### src/rtl/prv32_pkg.sv
// Shared definitions for the PRV32 core sequencer: state codes driven to the exu,
// trap cause codes and default reset/trap addresses.
package prv32_pkg;

    typedef enum logic [2:0] {
        ST_IF   = 3'b000,
        ST_EX   = 3'b001,
        ST_MEM  = 3'b010,
        ST_WB   = 3'b011,
        ST_TRAP = 3'b100
    } statu_t;

    localparam logic [1:0] CAUSE_ILLEGAL  = 2'd0;
    localparam logic [1:0] CAUSE_BUS_ERR  = 2'd1;
    localparam logic [1:0] CAUSE_MISALIGN = 2'd2;
    localparam logic [1:0] CAUSE_TIMEOUT  = 2'd3;

    localparam logic [31:0] DEF_RESET_PC = 32'h0000_0000;
    localparam logic [31:0] DEF_TRAP_VEC = 32'h0000_0100;

endpackage

### src/rtl/bus_wdt.sv
// Bus watchdog: counts idle cycles of the current bus access and flags expiry
// on the LIMIT-th idle cycle. LIMIT=0 never expires.
module bus_wdt #(
    parameter int LIMIT = 16
) (
    input  logic clk,
    input  logic rst,
    input  logic clear,
    input  logic tick,
    output logic expired
);

    localparam int CW = (LIMIT > 1) ? $clog2(LIMIT) : 1;
    localparam logic [CW-1:0] LAST = (LIMIT > 0) ? CW'(LIMIT - 1) : '0;

    logic [CW-1:0] count;

    always_ff @(posedge clk or posedge rst) begin
        if (rst) begin
            count <= '0;
        end else if (clear) begin
            count <= '0;
        end else if (tick && !expired) begin
            count <= count + 1'b1;
        end
    end

    assign expired = (LIMIT != 0) && (count == LAST);

endmodule

### src/rtl/core_seq_ctrl.sv
// PRV32 multi-cycle sequencer: IF -> EX -> [MEM] -> WB, with a one-cycle TRAP state.
// Owns the PC, handshakes the instruction and data buses and drives statu to the exu.
module core_seq_ctrl
    import prv32_pkg::*;
#(
    parameter logic [31:0] RESET_PC    = DEF_RESET_PC,
    parameter logic [31:0] TRAP_VEC    = DEF_TRAP_VEC,
    parameter int          BUS_TIMEOUT = 16
) (
    input  logic        clk,
    input  logic        rst,
    output logic        ibus_req,
    input  logic        ibus_ack,
    input  logic        ibus_err,
    output logic        ir_we,
    input  logic        illegal,
    input  logic        is_load,
    input  logic        is_store,
    input  logic        is_csr,
    input  logic        has_rd,
    input  logic        exu_rdy,
    input  logic        exu_jmp,
    input  logic [31:0] exu_target,
    output logic [2:0]  statu,
    output logic [31:0] pc,
    output logic        dbus_req,
    output logic        dbus_we,
    input  logic        dbus_ack,
    input  logic        dbus_err,
    output logic        rf_we,
    output logic        csr_we,
    output logic        trap_we,
    output logic [1:0]  trap_cause
);

    statu_t      state, next_state;
    logic [1:0]  cause_q, cause_d;
    logic        first_ex;
    logic [31:0] pc_q;
    logic        bad_target;
    logic        wdt_clear, wdt_tick, wdt_expired;

    // A jump to a target with bit 1 set cannot be fetched as a 32-bit word.
    assign bad_target = exu_jmp & exu_target[1];

    assign wdt_clear = (next_state != state) && (next_state == ST_IF || next_state == ST_MEM);
    assign wdt_tick  = ((state == ST_IF)  && !ibus_ack && !ibus_err) ||
                       ((state == ST_MEM) && !dbus_ack && !dbus_err);

    bus_wdt #(.LIMIT(BUS_TIMEOUT)) u_wdt (
        .clk     (clk),
        .rst     (rst),
        .clear   (wdt_clear),
        .tick    (wdt_tick),
        .expired (wdt_expired)
    );

    always_ff @(posedge clk or posedge rst) begin
        if (rst) begin
            state    <= ST_IF;
            cause_q  <= CAUSE_ILLEGAL;
            first_ex <= 1'b0;
        end else begin
            state    <= next_state;
            cause_q  <= cause_d;
            first_ex <= (next_state == ST_EX) && (state != ST_EX);
        end
    end

    always_comb begin
        next_state = state;
        cause_d    = cause_q;
        case (state)
            ST_IF: begin
                if (ibus_err) begin
                    next_state = ST_TRAP;
                    cause_d    = CAUSE_BUS_ERR;
                end else if (ibus_ack) begin
                    next_state = ST_EX;
                end else if (wdt_expired) begin
                    next_state = ST_TRAP;
                    cause_d    = CAUSE_TIMEOUT;
                end
            end
            ST_EX: begin
                if (first_ex && illegal) begin
                    next_state = ST_TRAP;
                    cause_d    = CAUSE_ILLEGAL;
                end else if (exu_rdy) begin
                    next_state = (is_load || is_store) ? ST_MEM : ST_WB;
                end
            end
            ST_MEM: begin
                if (dbus_err) begin
                    next_state = ST_TRAP;
                    cause_d    = CAUSE_BUS_ERR;
                end else if (dbus_ack) begin
                    next_state = ST_WB;
                end else if (wdt_expired) begin
                    next_state = ST_TRAP;
                    cause_d    = CAUSE_TIMEOUT;
                end
            end
            ST_WB: begin
                if (bad_target) begin
                    next_state = ST_TRAP;
                    cause_d    = CAUSE_MISALIGN;
                end else begin
                    next_state = ST_IF;
                end
            end
            default: next_state = ST_IF;
        endcase
    end

    // Strobes are gated by rst so nothing fires while reset is held.
    always_comb begin
        ibus_req = 1'b0;
        ir_we    = 1'b0;
        dbus_req = 1'b0;
        dbus_we  = 1'b0;
        rf_we    = 1'b0;
        csr_we   = 1'b0;
        trap_we  = 1'b0;
        if (!rst) begin
            case (state)
                ST_IF: begin
                    ibus_req = 1'b1;
                    ir_we    = ibus_ack & ~ibus_err;
                end
                ST_MEM: begin
                    dbus_req = 1'b1;
                    dbus_we  = is_store;
                end
                ST_WB: begin
                    rf_we  = has_rd & ~is_store & ~bad_target;
                    csr_we = is_csr & ~bad_target;
                end
                ST_TRAP: trap_we = 1'b1;
                default: ;
            endcase
        end
    end

    always_ff @(posedge clk or posedge rst) begin
        if (rst) begin
            pc_q <= RESET_PC;
        end else if (state == ST_TRAP) begin
            pc_q <= TRAP_VEC;
        end else if (state == ST_WB && !bad_target) begin
            pc_q <= exu_jmp ? {exu_target[31:1], 1'b0} : pc_q + 32'd4;
        end
    end

    assign pc         = pc_q;
    assign statu      = state;
    assign trap_cause = cause_q;

endmodule

### config.mk
export PLATFORM = asap7
export DESIGN_NAME = core_seq_ctrl
export DESIGN_NICKNAME = d
export VERILOG_FILES = /design/src/rtl/prv32_pkg.sv /design/src/rtl/bus_wdt.sv /design/src/rtl/core_seq_ctrl.sv
export SDC_FILE = /design/constraint.sdc
export NUM_CORES = 1
export LEC_CHECK = 0
export BUFFER_PORTS_ARGS = -buffer_cell BUFx2_ASAP7_75t_R
export CAP_MARGIN = 20
export CORE_MARGIN = 2.5
export CORE_UTILIZATION = 40
export CORNER = TC
export DETAILED_ROUTE_END_ITERATION = 8
export PLACE_DENSITY_LB_ADDON = 0.05
export SYNTH_ARGS = -nofsm -noshare
export SYNTH_HDL_FRONTEND = slang
export SYNTH_SLANG_ARGS = --single-unit
### constraint.sdc
# times in ps, capacitances in fF
create_clock -name clk -period 350 [get_ports clk]
set_input_delay 17.5 -clock clk [delete_from_list [all_inputs] [get_ports clk]]
set_output_delay 17.5 -clock clk [all_outputs]
set_load 1 [all_outputs]
# Word-level counts from Yosys, hierarchy flattened
# Index checks and enable logic that the tools add are counted.
# op_classes
n_reduce_logical	24
n_mux	37
n_bitwise	8
addsub	2
eq_ne	13
# ops
operator	n
$mux 32	3
$add 32x3->32 const B	1
$mux 3	8
$mux 1	15
$mux 2	7
$pmux 3 s4	1
$eq 3x2->1 const B	3
$logic_and 1x1->1	9
$mux 4	2
$pmux 2 s4	1
$eq 3x1->1 const B	2
$logic_not 1->1	6
$logic_not 3->1	2
$ne 3x3->1 const B	2
$and 1x1->1	5
$reduce_and 5->1	1
$add 4x1->4 const B	1
$eq 4x4->1 const B	1
$ne 2x2->1 const B	2
$reduce_bool 2->1	2
$reduce_bool 4->1	1
$eq 3x3->1 const B	1
$logic_or 1x1->1	3
$ne 3x1->1 const B	1
2 further kinds	4
# word_totals
output_inout_bits	44
word_cells	89
reg_bits	42

# Logic depth before layout (Yosys ltp)
# Gate-level depths: netlist (run 1).
# logic_depth
word_depth	9
ltp_mapped	8
depth_no_buf	5

# Hierarchy
# A second synthesis (run 1) with hierarchy kept.
# unflattened
hier_cells	327
area_unflattened_um2	41.291
# modules_own_cells
mod	n_inst	area_per_inst_um2	cells_per_inst
core_seq_ctrl	1	37.952	304
bus_wdt	1	3.339	23

# Least setup slack after synthesis (run 1)
# OpenSTA, ideal clock, no wires.
# synth_path
kind	reg2reg
start	register pc_q[2], in the netlist pc[2]
end	register pc_q[29], in the netlist pc[29]
synth_period_minus_slack_ps	323.4
path_buffers	2
t_required_ps	341.4
path_stages_with_launch	8
setup_slack_ps	26.6
arrival_time_ps	314.7
cell_sequence	DFFASRHQNx1 OR5x1 BUFx3 OR4x2 BUFx6f OR3x1 AO21x1 AO221x2
# synth_between
elab_chain_len	4
# synth_lines
item	line_no	rtl
start: declaration	core_seq_ctrl.sv:39	logic [31:0] pc_q;
start signal: assignment	core_seq_ctrl.sv:151	pc_q <= exu_jmp ? {exu_target[31:1], 1'b0} : pc_q + 32'd4;
$add 32x3->32	core_seq_ctrl.sv:151	
$mux 32	core_seq_ctrl.sv:151	
$mux 32	core_seq_ctrl.sv:150	end else if (state == ST_WB && !bad_target) begin
$mux 32	core_seq_ctrl.sv:148	end else if (state == ST_TRAP) begin
# No other way between the ends. The select of a mux whose other input is x is not followed.
# A chain may end at the register's enable or synchronous reset.

# Worst setup path after layout (run 1)
# layout_path
start	register state[0], in the netlist statu[0]
end	output port rf_we
# layout_between
elab_chain_len	3
# layout_lines
item	line_no	rtl
start: declaration	core_seq_ctrl.sv:36	statu_t state, next_state;
start signal: assignment	core_seq_ctrl.sv:64	state <= next_state;
$eq 3x2->1	core_seq_ctrl.sv:126	case (state)
$mux 1	core_seq_ctrl.sv:126	
$mux 1	core_seq_ctrl.sv:125	if (!rst) begin
end: declaration	core_seq_ctrl.sv:30	output logic rf_we,
# No other way between the ends.

==> results.py, run 1 <==
metrics = {
    "status": {
        "status": "finished clean",
    },
    "timing": {
        "fin_crit_sh_pct": 95.6,
        "fin_setup_tns_ps": 0,
        "setup_viol": 0,
        "fin_hold_ws_ps": 2.55,
        "fmax_mhz": 2990,
        "relSlewSlack_pct": 61.6,
        "tightest_slew_ps": 123,
        "hold_viol": 0,
        "finalClockSkew_ps": 6.98,
        "rsz0062_at_grt": "no",
        "final_max_slew_viol_count": 0,
        "period_minus_slack_ps": 334,
    },
    "layout": {
        "final_cell_mix": "138 x BUFx2, 53 x INVx1, 41 x DFFASRHQNx1, 41 x TIEHIx1, 32 x AO21x1",
        "layout_commonest_cell": "BUFx2",
        "nets": 544,
        "areaGrowthSynthToFinish_pct": 34.3,
        "antennaDiodeCount": 0,
        "fillers": 590,
        "utilization_pct": 55.1,
        "layout-drive-gt1-share_pct": 43.1,
    },
    "logic_synthesis": {
        "synth_seq_area_share_pct": 37.4,
        "ys_ff_latch": 41,
        "synth_ff_type": "DFFASRHQNx1",
        "ys_top_cells_by_area": "DFFASRHQNx1 37%, AO21x1 6.7%, INVx1 5.7%",
        "synth.avg_cell_area_um2": 0.130,
        "syn_area_um2": 41.6,
        "synth_top_area_share_pct": 37.4,
        "synth_cells": 321,
        "yosys.area.top_type": "DFFASRHQNx1",
        "synthArstFlopShare_pct": 100,
        "yosys_warnings": 1,
        "ys_types": 36,
    },
    "global_routing": {
        "grt_pass1_wl_um": 1830,
        "grt_pass1_vias": 3527,
        "grt_use_total_pct": 6.13,
        "overflow": 0,
        "grt_max_degree": 35,
    },
    "drt": {
        "route.m4.wl_um": 140,
        "via_per_inst": 6.68,
        "wl_um": 1210,
        "wire_per_inst_um": 2.11,
        "drt-initial-drc-count": 122,
        "drc_errors": 0,
        "ant_nets": 0,
        "route.m3.wl_um": 558,
        "vias": 3827,
        "first_pass_iters": 4,
        "m2Wirelength_um": 451,
    },
    "die": {
        "dieArea_um2": 231,
        "fp.coreArea_um2": 101,
        "start_util_pct": 41.0,
        "std_cell_rows": 37,
        "dieHeight_um": 15.2,
        "io_pins": 89,
        "die_x_um": 15.2,
    },
    "placement": {
        "place.gp.congestion": 0.536,
        "numPortBuffers": 86,
        "hpwl_um": 902,
    },
    "clock_network": {
        "clockBufferDepth": 2,
        "cts_root_buf": "BUFx2",
        "path_clk_slew_ps": 40,
        "cts_tree": "built",
        "cts_inserted_buffers": 5,
        "clock_sinks": 41,
        "cts_max_level": 2,
        "clk_latency_ps": 55,
    },
    "pwr": {
        "combPwrFrac_pct": 51.3,
        "p_clk_share_pct": 18.2,
        "peakVddDrop_v": 0.00239,
        "power.density_nw_per_um2": 7300,
        "p_seq_share_pct": 30.6,
        "power.net_switching_uw": 167,
        "swShare_pct": 41.0,
        "p_leak_uw": 0.0448,
        "internal_power_uw": 241,
    },
    "critical_path": {
        "cp.arrival_ps": 317,
        "cp-end-kind": "output port",
        "cp_data_required_time_ps": 333,
        "worstSetupPathType": "reg -> out",
        "path_max_fanout": 12,
        "cp-start-kind": "flip-flop",
    },
    "worst_hold_path": {
        "hold_path_class": "in -> reg",
    },
    "flow_run": {
        "cap_violations": 0,
    },
}
==> per-stage QoR <==
step           instances  instance area [um2]  power, uW  setup WS [ps]
6_report             573                 55.8        408           15.5
5_1_grt              573                 55.8        426           2.49
4_1_cts              572                 55.8        410           9.60
3_5_place_dp         517                 51.6        325           20.6
3_3_place_gp         517                 51.6        324           24.9
2_1_floorplan        361                 43.3        281           26.6
==> cell type report <==
cell class	count	area, um2	area share [%]
inverter	54	2.38	4.26
tap	74	2.16	3.86
sequential	41	15.5	27.8
tie	42	1.84	3.29
clock buffer	6	0.569	1.02
multi-input combinational	204	22.0	39.4
clock inverter	1	0.0729	0.131
timing repair buffer	151	11.3	20.2
==> worst paths after layout <==
check                                    start             end  slack (ps)  cells past startpoint
max in group asynchronous                  rst          pc[20]         243                      5
worst max-delay path                  statu[0]           rf_we          16                      6
min in group asynchronous                  rst          pc[16]          11                      4
worst min register to register  u_wdt.count[3]  u_wdt.count[3]          58                      1
worst min-delay path            exu_target[29]          pc[29]           3                      3
worst max register to register          pc[11]          pc[17]          16                      6
==> worst max-delay path, stage by stage (launching register included) <==
cell and delay [ps]:
DFFASRHQNx1 69, BUFx3 33, OR4x2 61, BUFx3 29, OR4x1 38, INVx1 9, BUFx2 20
==> synthesized netlist by cell type, types with 2 or more instances <==
cell,count
NOR2x1,8
INVx1,54
AO221x1,13
AO21x1,32
AND2x2,19
AO31x2,2
OAI21x1,5
AO32x1,15
XNOR2x2,4
AOI21x1,3
AO222x2,3
OR4x2,2
DFFASRHQNx1,41
NAND2x1,3
OR4x1,13
AO22x1,2
AND3x1,15
OR2x2,9
OA211x2,5
OAI22x1,4
OA21x2,8
OR5x1,6
OR3x1,17
BUFx2,15
BUFx3,4
NOR3x1,5
AND4x1,5
==> repair_timing <==
action                                  in CTS  in global routing
gates resized for setup                      0                  1
setup buffers                                2                  0
endpoints found under the hold margin       48                  1
hold buffers                                46                  1
endpoints found under the setup margin       2                  1
==> power by group through the flow <==
stage,clock network [uW],logic [uW],registers (uW)
floorplan,0,153,127
global placement,0,193,131
detailed placement,0,194,131
CTS,75.6,210,125
global route,79.4,221,126
finish,74.1,209,125
==> logic make-up (layout without fill, tap and decap cells) <==
logic type | count (synthesis) | after routing | synth area share (%)
and+or+nand+nor | 104 | 104 | 24.2
AOI/OAI and AO/OA | 96 | 96 | 27.2
buffers and inverters | 74 | 212 | 9.50
DFF | 41 | 41 | 37.4
xor gates and xnor gates | 4 | 4 | 1.54
other | 2 | 42 | 0.210
==> routing by layer <==
| layer | track usage (%) | part of all wire [%] | up-vias |
|---|---|---|---|
| M7 | 0 | 0 | - |
| M6 | 0 | 0 | 0 |
| M5 | 1.89 | 4.9 | 0 |
| M4 | 2.93 | 12 | 50 |
| M3 | 12.0 | 46 | 208 |
| M2 | 13.1 | 37 | 2093 |
| M1 | - | - | 1476 |
==> registers in the layout, indices dropped and copies added (netlist names) <==
name,cells
first_ex,1
statu,3
u_wdt.count,4
trap_cause,2
pc,31
(Power assumes the default switching activity.)
==> inputs of run 2 (changes only) <==
--- a/config.mk
+++ b/config.mk
@@ -12,6 +12,7 @@
 export CORNER = TC
 export DETAILED_ROUTE_END_ITERATION = 8
 export PLACE_DENSITY_LB_ADDON = 0.05
+export SLEW_MARGIN = 20
 export SYNTH_ARGS = -nofsm -noshare
 export SYNTH_HDL_FRONTEND = slang
 export SYNTH_SLANG_ARGS = --single-unit
==> constraint.sdc (replaced) <==
# times in ps, capacitances in fF
create_clock -name clk -period 350 [get_ports clk]
set_input_delay 17.5 -clock clk [delete_from_list [all_inputs] [get_ports clk]]
set_output_delay 17.5 -clock clk [all_outputs]
set_load 2 [all_outputs]
==> run 2 against run 1 <==
Against the previous run:
- sequential cell count stayed put
- register-to-register slack hardly changed
- critical path type is now reg -> reg
- global-route usage is 0.19 points higher
==> results.py, run 2 (same netlist as run 1, synthesis figures left out) <==
metrics = {
    "layout": {
        "areaGrowthSynthToFinish_pct": 35.6,
        "stdcell_area_um2": 56.4,
        "largest_register_ffs": 31,
        "regArea_um2": 15.5,
        "antennaDiodeCount": 0,
        "layout_commonest_cell": "BUFx2",
        "stdcell_count": 578,
        "layout-drive-gt1-share_pct": 43.5,
        "final_cell_mix": "142 x BUFx2, 53 x INVx1, 41 x DFFASRHQNx1, 41 x TIEHIx1, 32 x AO21x1",
        "multi_input_area_um2": 22.0,
        "fillers": 612,
        "nets": 548,
    },
    "global_routing": {
        "overflow": 0,
        "grt_use_total_pct": 6.32,
        "grt_max_degree": 35,
        "grt_pass1_vias": 3540,
        "grt_pass1_wl_um": 1870,
    },
    "critical_path": {
        "cp_top_family": "simple AND/OR/NAND/NOR gates",
        "cp-start-kind": "flip-flop",
        "cp-end-kind": "flip-flop",
        "crit_chain": "OR5x1 -> OR4x2 -> BUFx3 -> NOR2x1 -> AND4x1 -> AO221x1",
        "ff2ff_setup_slack_ps": 16,
        "cp.arrival_ps": 375,
        "path_max_fanout": 14,
        "worstSetupPathType": "reg -> reg",
        "max_stage_delay_ps": 73,
        "cp_data_required_time_ps": 391,
        "cp_slowest_cell": "OR4x2",
        "crit_buf_inv": 1,
    },
    "clock_network": {
        "cts_tree": "built",
        "clockBufferDepth": 2,
        "clk_latency_ps": 57,
        "clock_sinks": 41,
        "cts_inserted_buffers": 5,
        "path_clk_slew_ps": 41,
        "cts_root_buf": "BUFx2",
        "cts-resized-gates": 0,
        "cts_max_level": 2,
    },
    "die": {
        "io_pins": 89,
        "die_x_um": 15.2,
        "std_cell_rows": 37,
        "dieHeight_um": 15.2,
        "dieArea_um2": 231,
        "fp.coreArea_um2": 101,
        "start_util_pct": 41.0,
    },
    "timing": {
        "hold_viol": 0,
        "final_max_slew_viol_count": 0,
        "finalClockSkew_ps": 6.80,
        "fin_hold_ws_ps": 2.88,
        "relSlewSlack_pct": 61.4,
        "rsz0062_at_grt": "no",
        "period_minus_slack_ps": 334,
        "fin_setup_tns_ps": 0,
        "fin_crit_sh_pct": 95.4,
        "fmax_mhz": 2990,
        "tightest_slew_ps": 123,
        "setup_viol": 0,
    },
    "pwr": {
        "total_power_uw": 435,
        "internal_power_uw": 259,
        "p_clk_share_pct": 21.7,
        "p_seq_share_pct": 28.5,
        "combPwrFrac_pct": 49.8,
        "p_leak_uw": 0.0455,
        "power.density_nw_per_um2": 7710,
        "swShare_pct": 40.3,
        "power.net_switching_uw": 175,
        "peakVddDrop_v": 0.00255,
    },
    "drt": {
        "drc_errors": 0,
        "ant_nets": 0,
        "wire_per_inst_um": 2.12,
        "vias": 3855,
        "drt-initial-drc-count": 106,
        "via_per_inst": 6.67,
        "wl_um": 1220,
        "first_pass_iters": 4,
    },
    "placement": {
        "hpwl_um": 912,
        "post_dp_cell_area_um2": 51.6,
        "placed_cells": 517,
        "place.gp.congestion": 0.536,
        "numPortBuffers": 86,
    },
    "flow_run": {
        "cap_violations": 0,
    },
    "status": {
        "status": "finished clean",
    },
    "worst_hold_path": {
        "hold_path_class": "in -> reg",
    },
}
-- run 2: through the flow --
stage	setup slack, ps	util (%)
2_1_floorplan	26.6	-
3_3_place_gp	24.6	50.9
3_5_place_dp	20.8	50.9
4_1_cts	17.2	55.5
5_1_grt	8.42	55.6
6_report	16.0	55.6
-- run 2: repair_timing --
item	4_1_cts	5_1_grt
setup buffers	2	0
hold endpoints to repair	50	2
setup endpoints to repair	2	0
hold buffers	49	2
-- run 2: worst paths after layout --
| path | start | to | cells past startpoint |
|---|---|---|---|
| worst max-delay path | pc[11] | pc[17] | 6 |
| worst min-delay path | ibus_err | trap_cause[1] | 4 |
| worst max register to register | pc[11] | pc[17] | 6 |
| worst min register to register | u_wdt.count[3] | u_wdt.count[3] | 1 |
| max in group asynchronous | rst | pc[12] | 5 |
| min in group asynchronous | rst | u_wdt.count[2] | 4 |
-- run 2: power by group through the flow --
stage	clock [uW]	combinational, uW	sequential, uW
6_report	94.4	217	124
5_1_grt	99.0	228	125
4_1_cts	94.8	217	124
3_5_place_dp	0	200	131
3_3_place_gp	0	199	131
2_1_floorplan	0	159	127
-- run 2: layout make-up --
| class | instances | share of cell area [%] |
|---|---|---|
| Inverter | 54 | 4.21 |
| Sequential cell | 41 | 27.6 |
| Tap cell | 74 | 3.83 |
| Clock buffer | 8 | 1.63 |
| Multi-Input combinational cell | 204 | 39.0 |
| Tie cell | 42 | 3.26 |
| Timing Repair Buffer | 155 | 20.5 |
-- run 2: routing by layer --
layer | up-vias | routed length (um) | GRT usage, %
M1 | 1485 | - | -
M2 | 2097 | 445 | 12.9
M3 | 222 | 582 | 12.6
M4 | 51 | 139 | 3.29
M5 | 0 | 56 | 1.96
M6 | 0 | 0 | 0
M7 | - | 0 | 0
-- run 2: tightest hold or removal path, delay by kind of cell --
family / cells / cell delay [ps]
AO/OA/AOI/OAI: 3 / 49
buffers and inverters: 1 / 16
==> inputs of run 3 (changes only) <==
==> constraint.sdc (replaced) <==
# times in ps, capacitances in fF
create_clock -name clk -period 325 [get_ports clk]
set_input_delay 16.25 -clock clk [delete_from_list [all_inputs] [get_ports clk]]
set_output_delay 16.25 -clock clk [all_outputs]
set_load 2 [all_outputs]
==> run 3 against run 2 <==
Against the previous run:
- die area did not move
- worst setup slack lost 5.7 ps
- wire length fell by 0.82%
- sequential cell count unchanged
- cell count up 2.2%
- clock power decreased by 11%
- register-to-register slack lost 6 ps
- highest routed layer unchanged
==> results.py, run 3 (same netlist as run 1, synthesis figures left out) <==
metrics = {
    "status": {
        "status": "finished clean",
    },
    "pwr": {
        "internal_power_uw": 262,
        "power.net_switching_uw": 189,
        "p_clk_share_pct": 18.7,
        "p_seq_share_pct": 29.6,
        "combPwrFrac_pct": 51.7,
        "peakVddDrop_v": 0.00239,
        "power.density_nw_per_um2": 7870,
        "p_leak_uw": 0.0475,
        "swShare_pct": 41.9,
    },
    "layout": {
        "final_cell_mix": "145 x BUFx2, 51 x INVx1, 41 x DFFASRHQNx1, 41 x TIEHIx1, 32 x AO21x1",
        "nets": 561,
        "utilization_pct": 56.5,
        "layout_commonest_cell": "BUFx2",
        "antennaDiodeCount": 0,
        "largest_register_ffs": 31,
        "areaGrowthSynthToFinish_pct": 37.9,
        "layout-drive-gt1-share_pct": 45.1,
    },
    "critical_path": {
        "path_max_fanout": 6,
        "cp-start-kind": "flip-flop",
        "cp-end-kind": "flip-flop",
        "cp_data_required_time_ps": 365,
        "cp.arrival_ps": 355,
        "worstSetupPathType": "reg -> reg",
    },
    "clock_network": {
        "path_clk_slew_ps": 43,
        "clockBufferDepth": 2,
        "cts_max_level": 2,
        "cts_root_buf": "BUFx2",
        "clk_latency_ps": 58,
        "clock_sinks": 41,
        "cts_inserted_buffers": 5,
        "cts_tree": "built",
    },
    "drt": {
        "wire_per_inst_um": 2.05,
        "drc_errors": 0,
        "drt-initial-drc-count": 96,
        "first_pass_iters": 4,
        "vias": 3872,
        "wl_um": 1210,
        "via_per_inst": 6.55,
        "ant_nets": 0,
    },
    "worst_hold_path": {
        "hold_path_class": "in -> async",
    },
    "global_routing": {
        "grt_max_degree": 28,
        "grt_use_total_pct": 6.15,
        "overflow": 0,
        "grt_pass1_wl_um": 1850,
        "grt_pass1_vias": 3547,
    },
    "timing": {
        "setup_viol": 0,
        "hold_viol": 0,
        "finalClockSkew_ps": 7.26,
        "fmax_mhz": 3180,
        "final_max_slew_viol_count": 0,
        "rsz0062_at_grt": "no",
        "relSlewSlack_pct": 62.4,
        "period_minus_slack_ps": 315,
        "tightest_slew_ps": 120,
        "fin_setup_tns_ps": 0,
        "fin_crit_sh_pct": 96.8,
    },
    "die": {
        "die_x_um": 15.2,
        "dieArea_um2": 231,
        "start_util_pct": 41.0,
        "io_pins": 89,
        "std_cell_rows": 37,
        "dieHeight_um": 15.2,
        "fp.coreArea_um2": 101,
    },
    "placement": {
        "numPortBuffers": 86,
        "place.gp.congestion": 0.533,
        "hpwl_um": 918,
    },
    "flow_run": {
        "cap_violations": 0,
    },
}
==> run 3: changes by cell type in the layout (fill, tap and decap cells not counted) <==
cell | previous run | this run
OR4x1 | 13 | 14
BUFx3 | 18 | 27
BUFx8 | 2 | 0
BUFx2 | 142 | 145
INVx1 | 53 | 51
INVx2 | 1 | 3
INVx3 | 0 | 2
==> run 3: routing by layer <==
metal / vias up / wire length [um] / track usage, %
M1: 1514 / - / -
M2: 2085 / 440 / 12.7
M3: 222 / 561 / 12.0
M4: 51 / 145 / 3.26
M5: 0 / 66 / 2.12
M6: 0 / 0 / 0
M7: - / 0 / 0
==> run 3: worst paths after layout <==
path / start / end / slack [ps] / cells past startpoint
setup / recovery: pc[11] / pc[17] / 10 / 6
hold / removal: rst / first_ex / 3 / 4
setup reg to reg: pc[11] / pc[17] / 10 / 6
hold reg to reg: u_wdt.count[3] / u_wdt.count[3] / 57 / 1
max in group asynchronous: rst / pc[4] / 227 / 5
min in group clk: exu_target[11] / pc[11] / 4 / 4
==> run 3: stage by stage <==
stage	setup WS [ps]	instance area (um2)	hold slack (ps)	instances	power, uW
floorplan	1.64	43.3	21.0	361	308
global placement	10.5	52.2	38.8	524	355
detailed placement	7.64	52.2	39.1	524	357
CTS	0.694	56.8	1.23	585	454
global route	1.28	57.3	0.158	591	473
finish	10.3	57.3	2.95	591	451
==> run 3: worst max-delay path, cell delays in order (launching register included) <==
cell and delay (ps):
DFFASRHQNx1 68, OR5x1 63, OR4x2 60, BUFx3 29, NOR2x1 21, AND4x1 33
AO221x1 20
==> run 3: layout make-up <==
| class | instances | area, um2 |
|---|---|---|
| fillers | 601 | 44.1 |
| multi-input cells | 205 | 22.1 |
| flip-flops and latches | 41 | 15.5 |
| repair buffers | 167 | 12.6 |
| inverters | 54 | 2.41 |
| well taps | 74 | 2.16 |
| tie cells | 42 | 1.84 |
| clock buffers | 6 | 0.569 |
| clock inverters | 2 | 0.146 |
==> run 3: what timing repair did <==
item,CTS,global route
endpoints found under the setup margin,2,5
pin swaps,0,1
cloned,0,1
hold buffers,52,2
setup buffers,1,3
resized for setup,0,2
endpoints found under the hold margin,48,2
==> run 3: power groups by stage <==
stage	clock [uW]	combinational (uW)	sequential, uW
floorplan	0	171	137
global placement	0	216	140
detailed placement	0	217	140
CTS	86.6	234	133
global route	91.0	247	135
finish	84.3	233	134
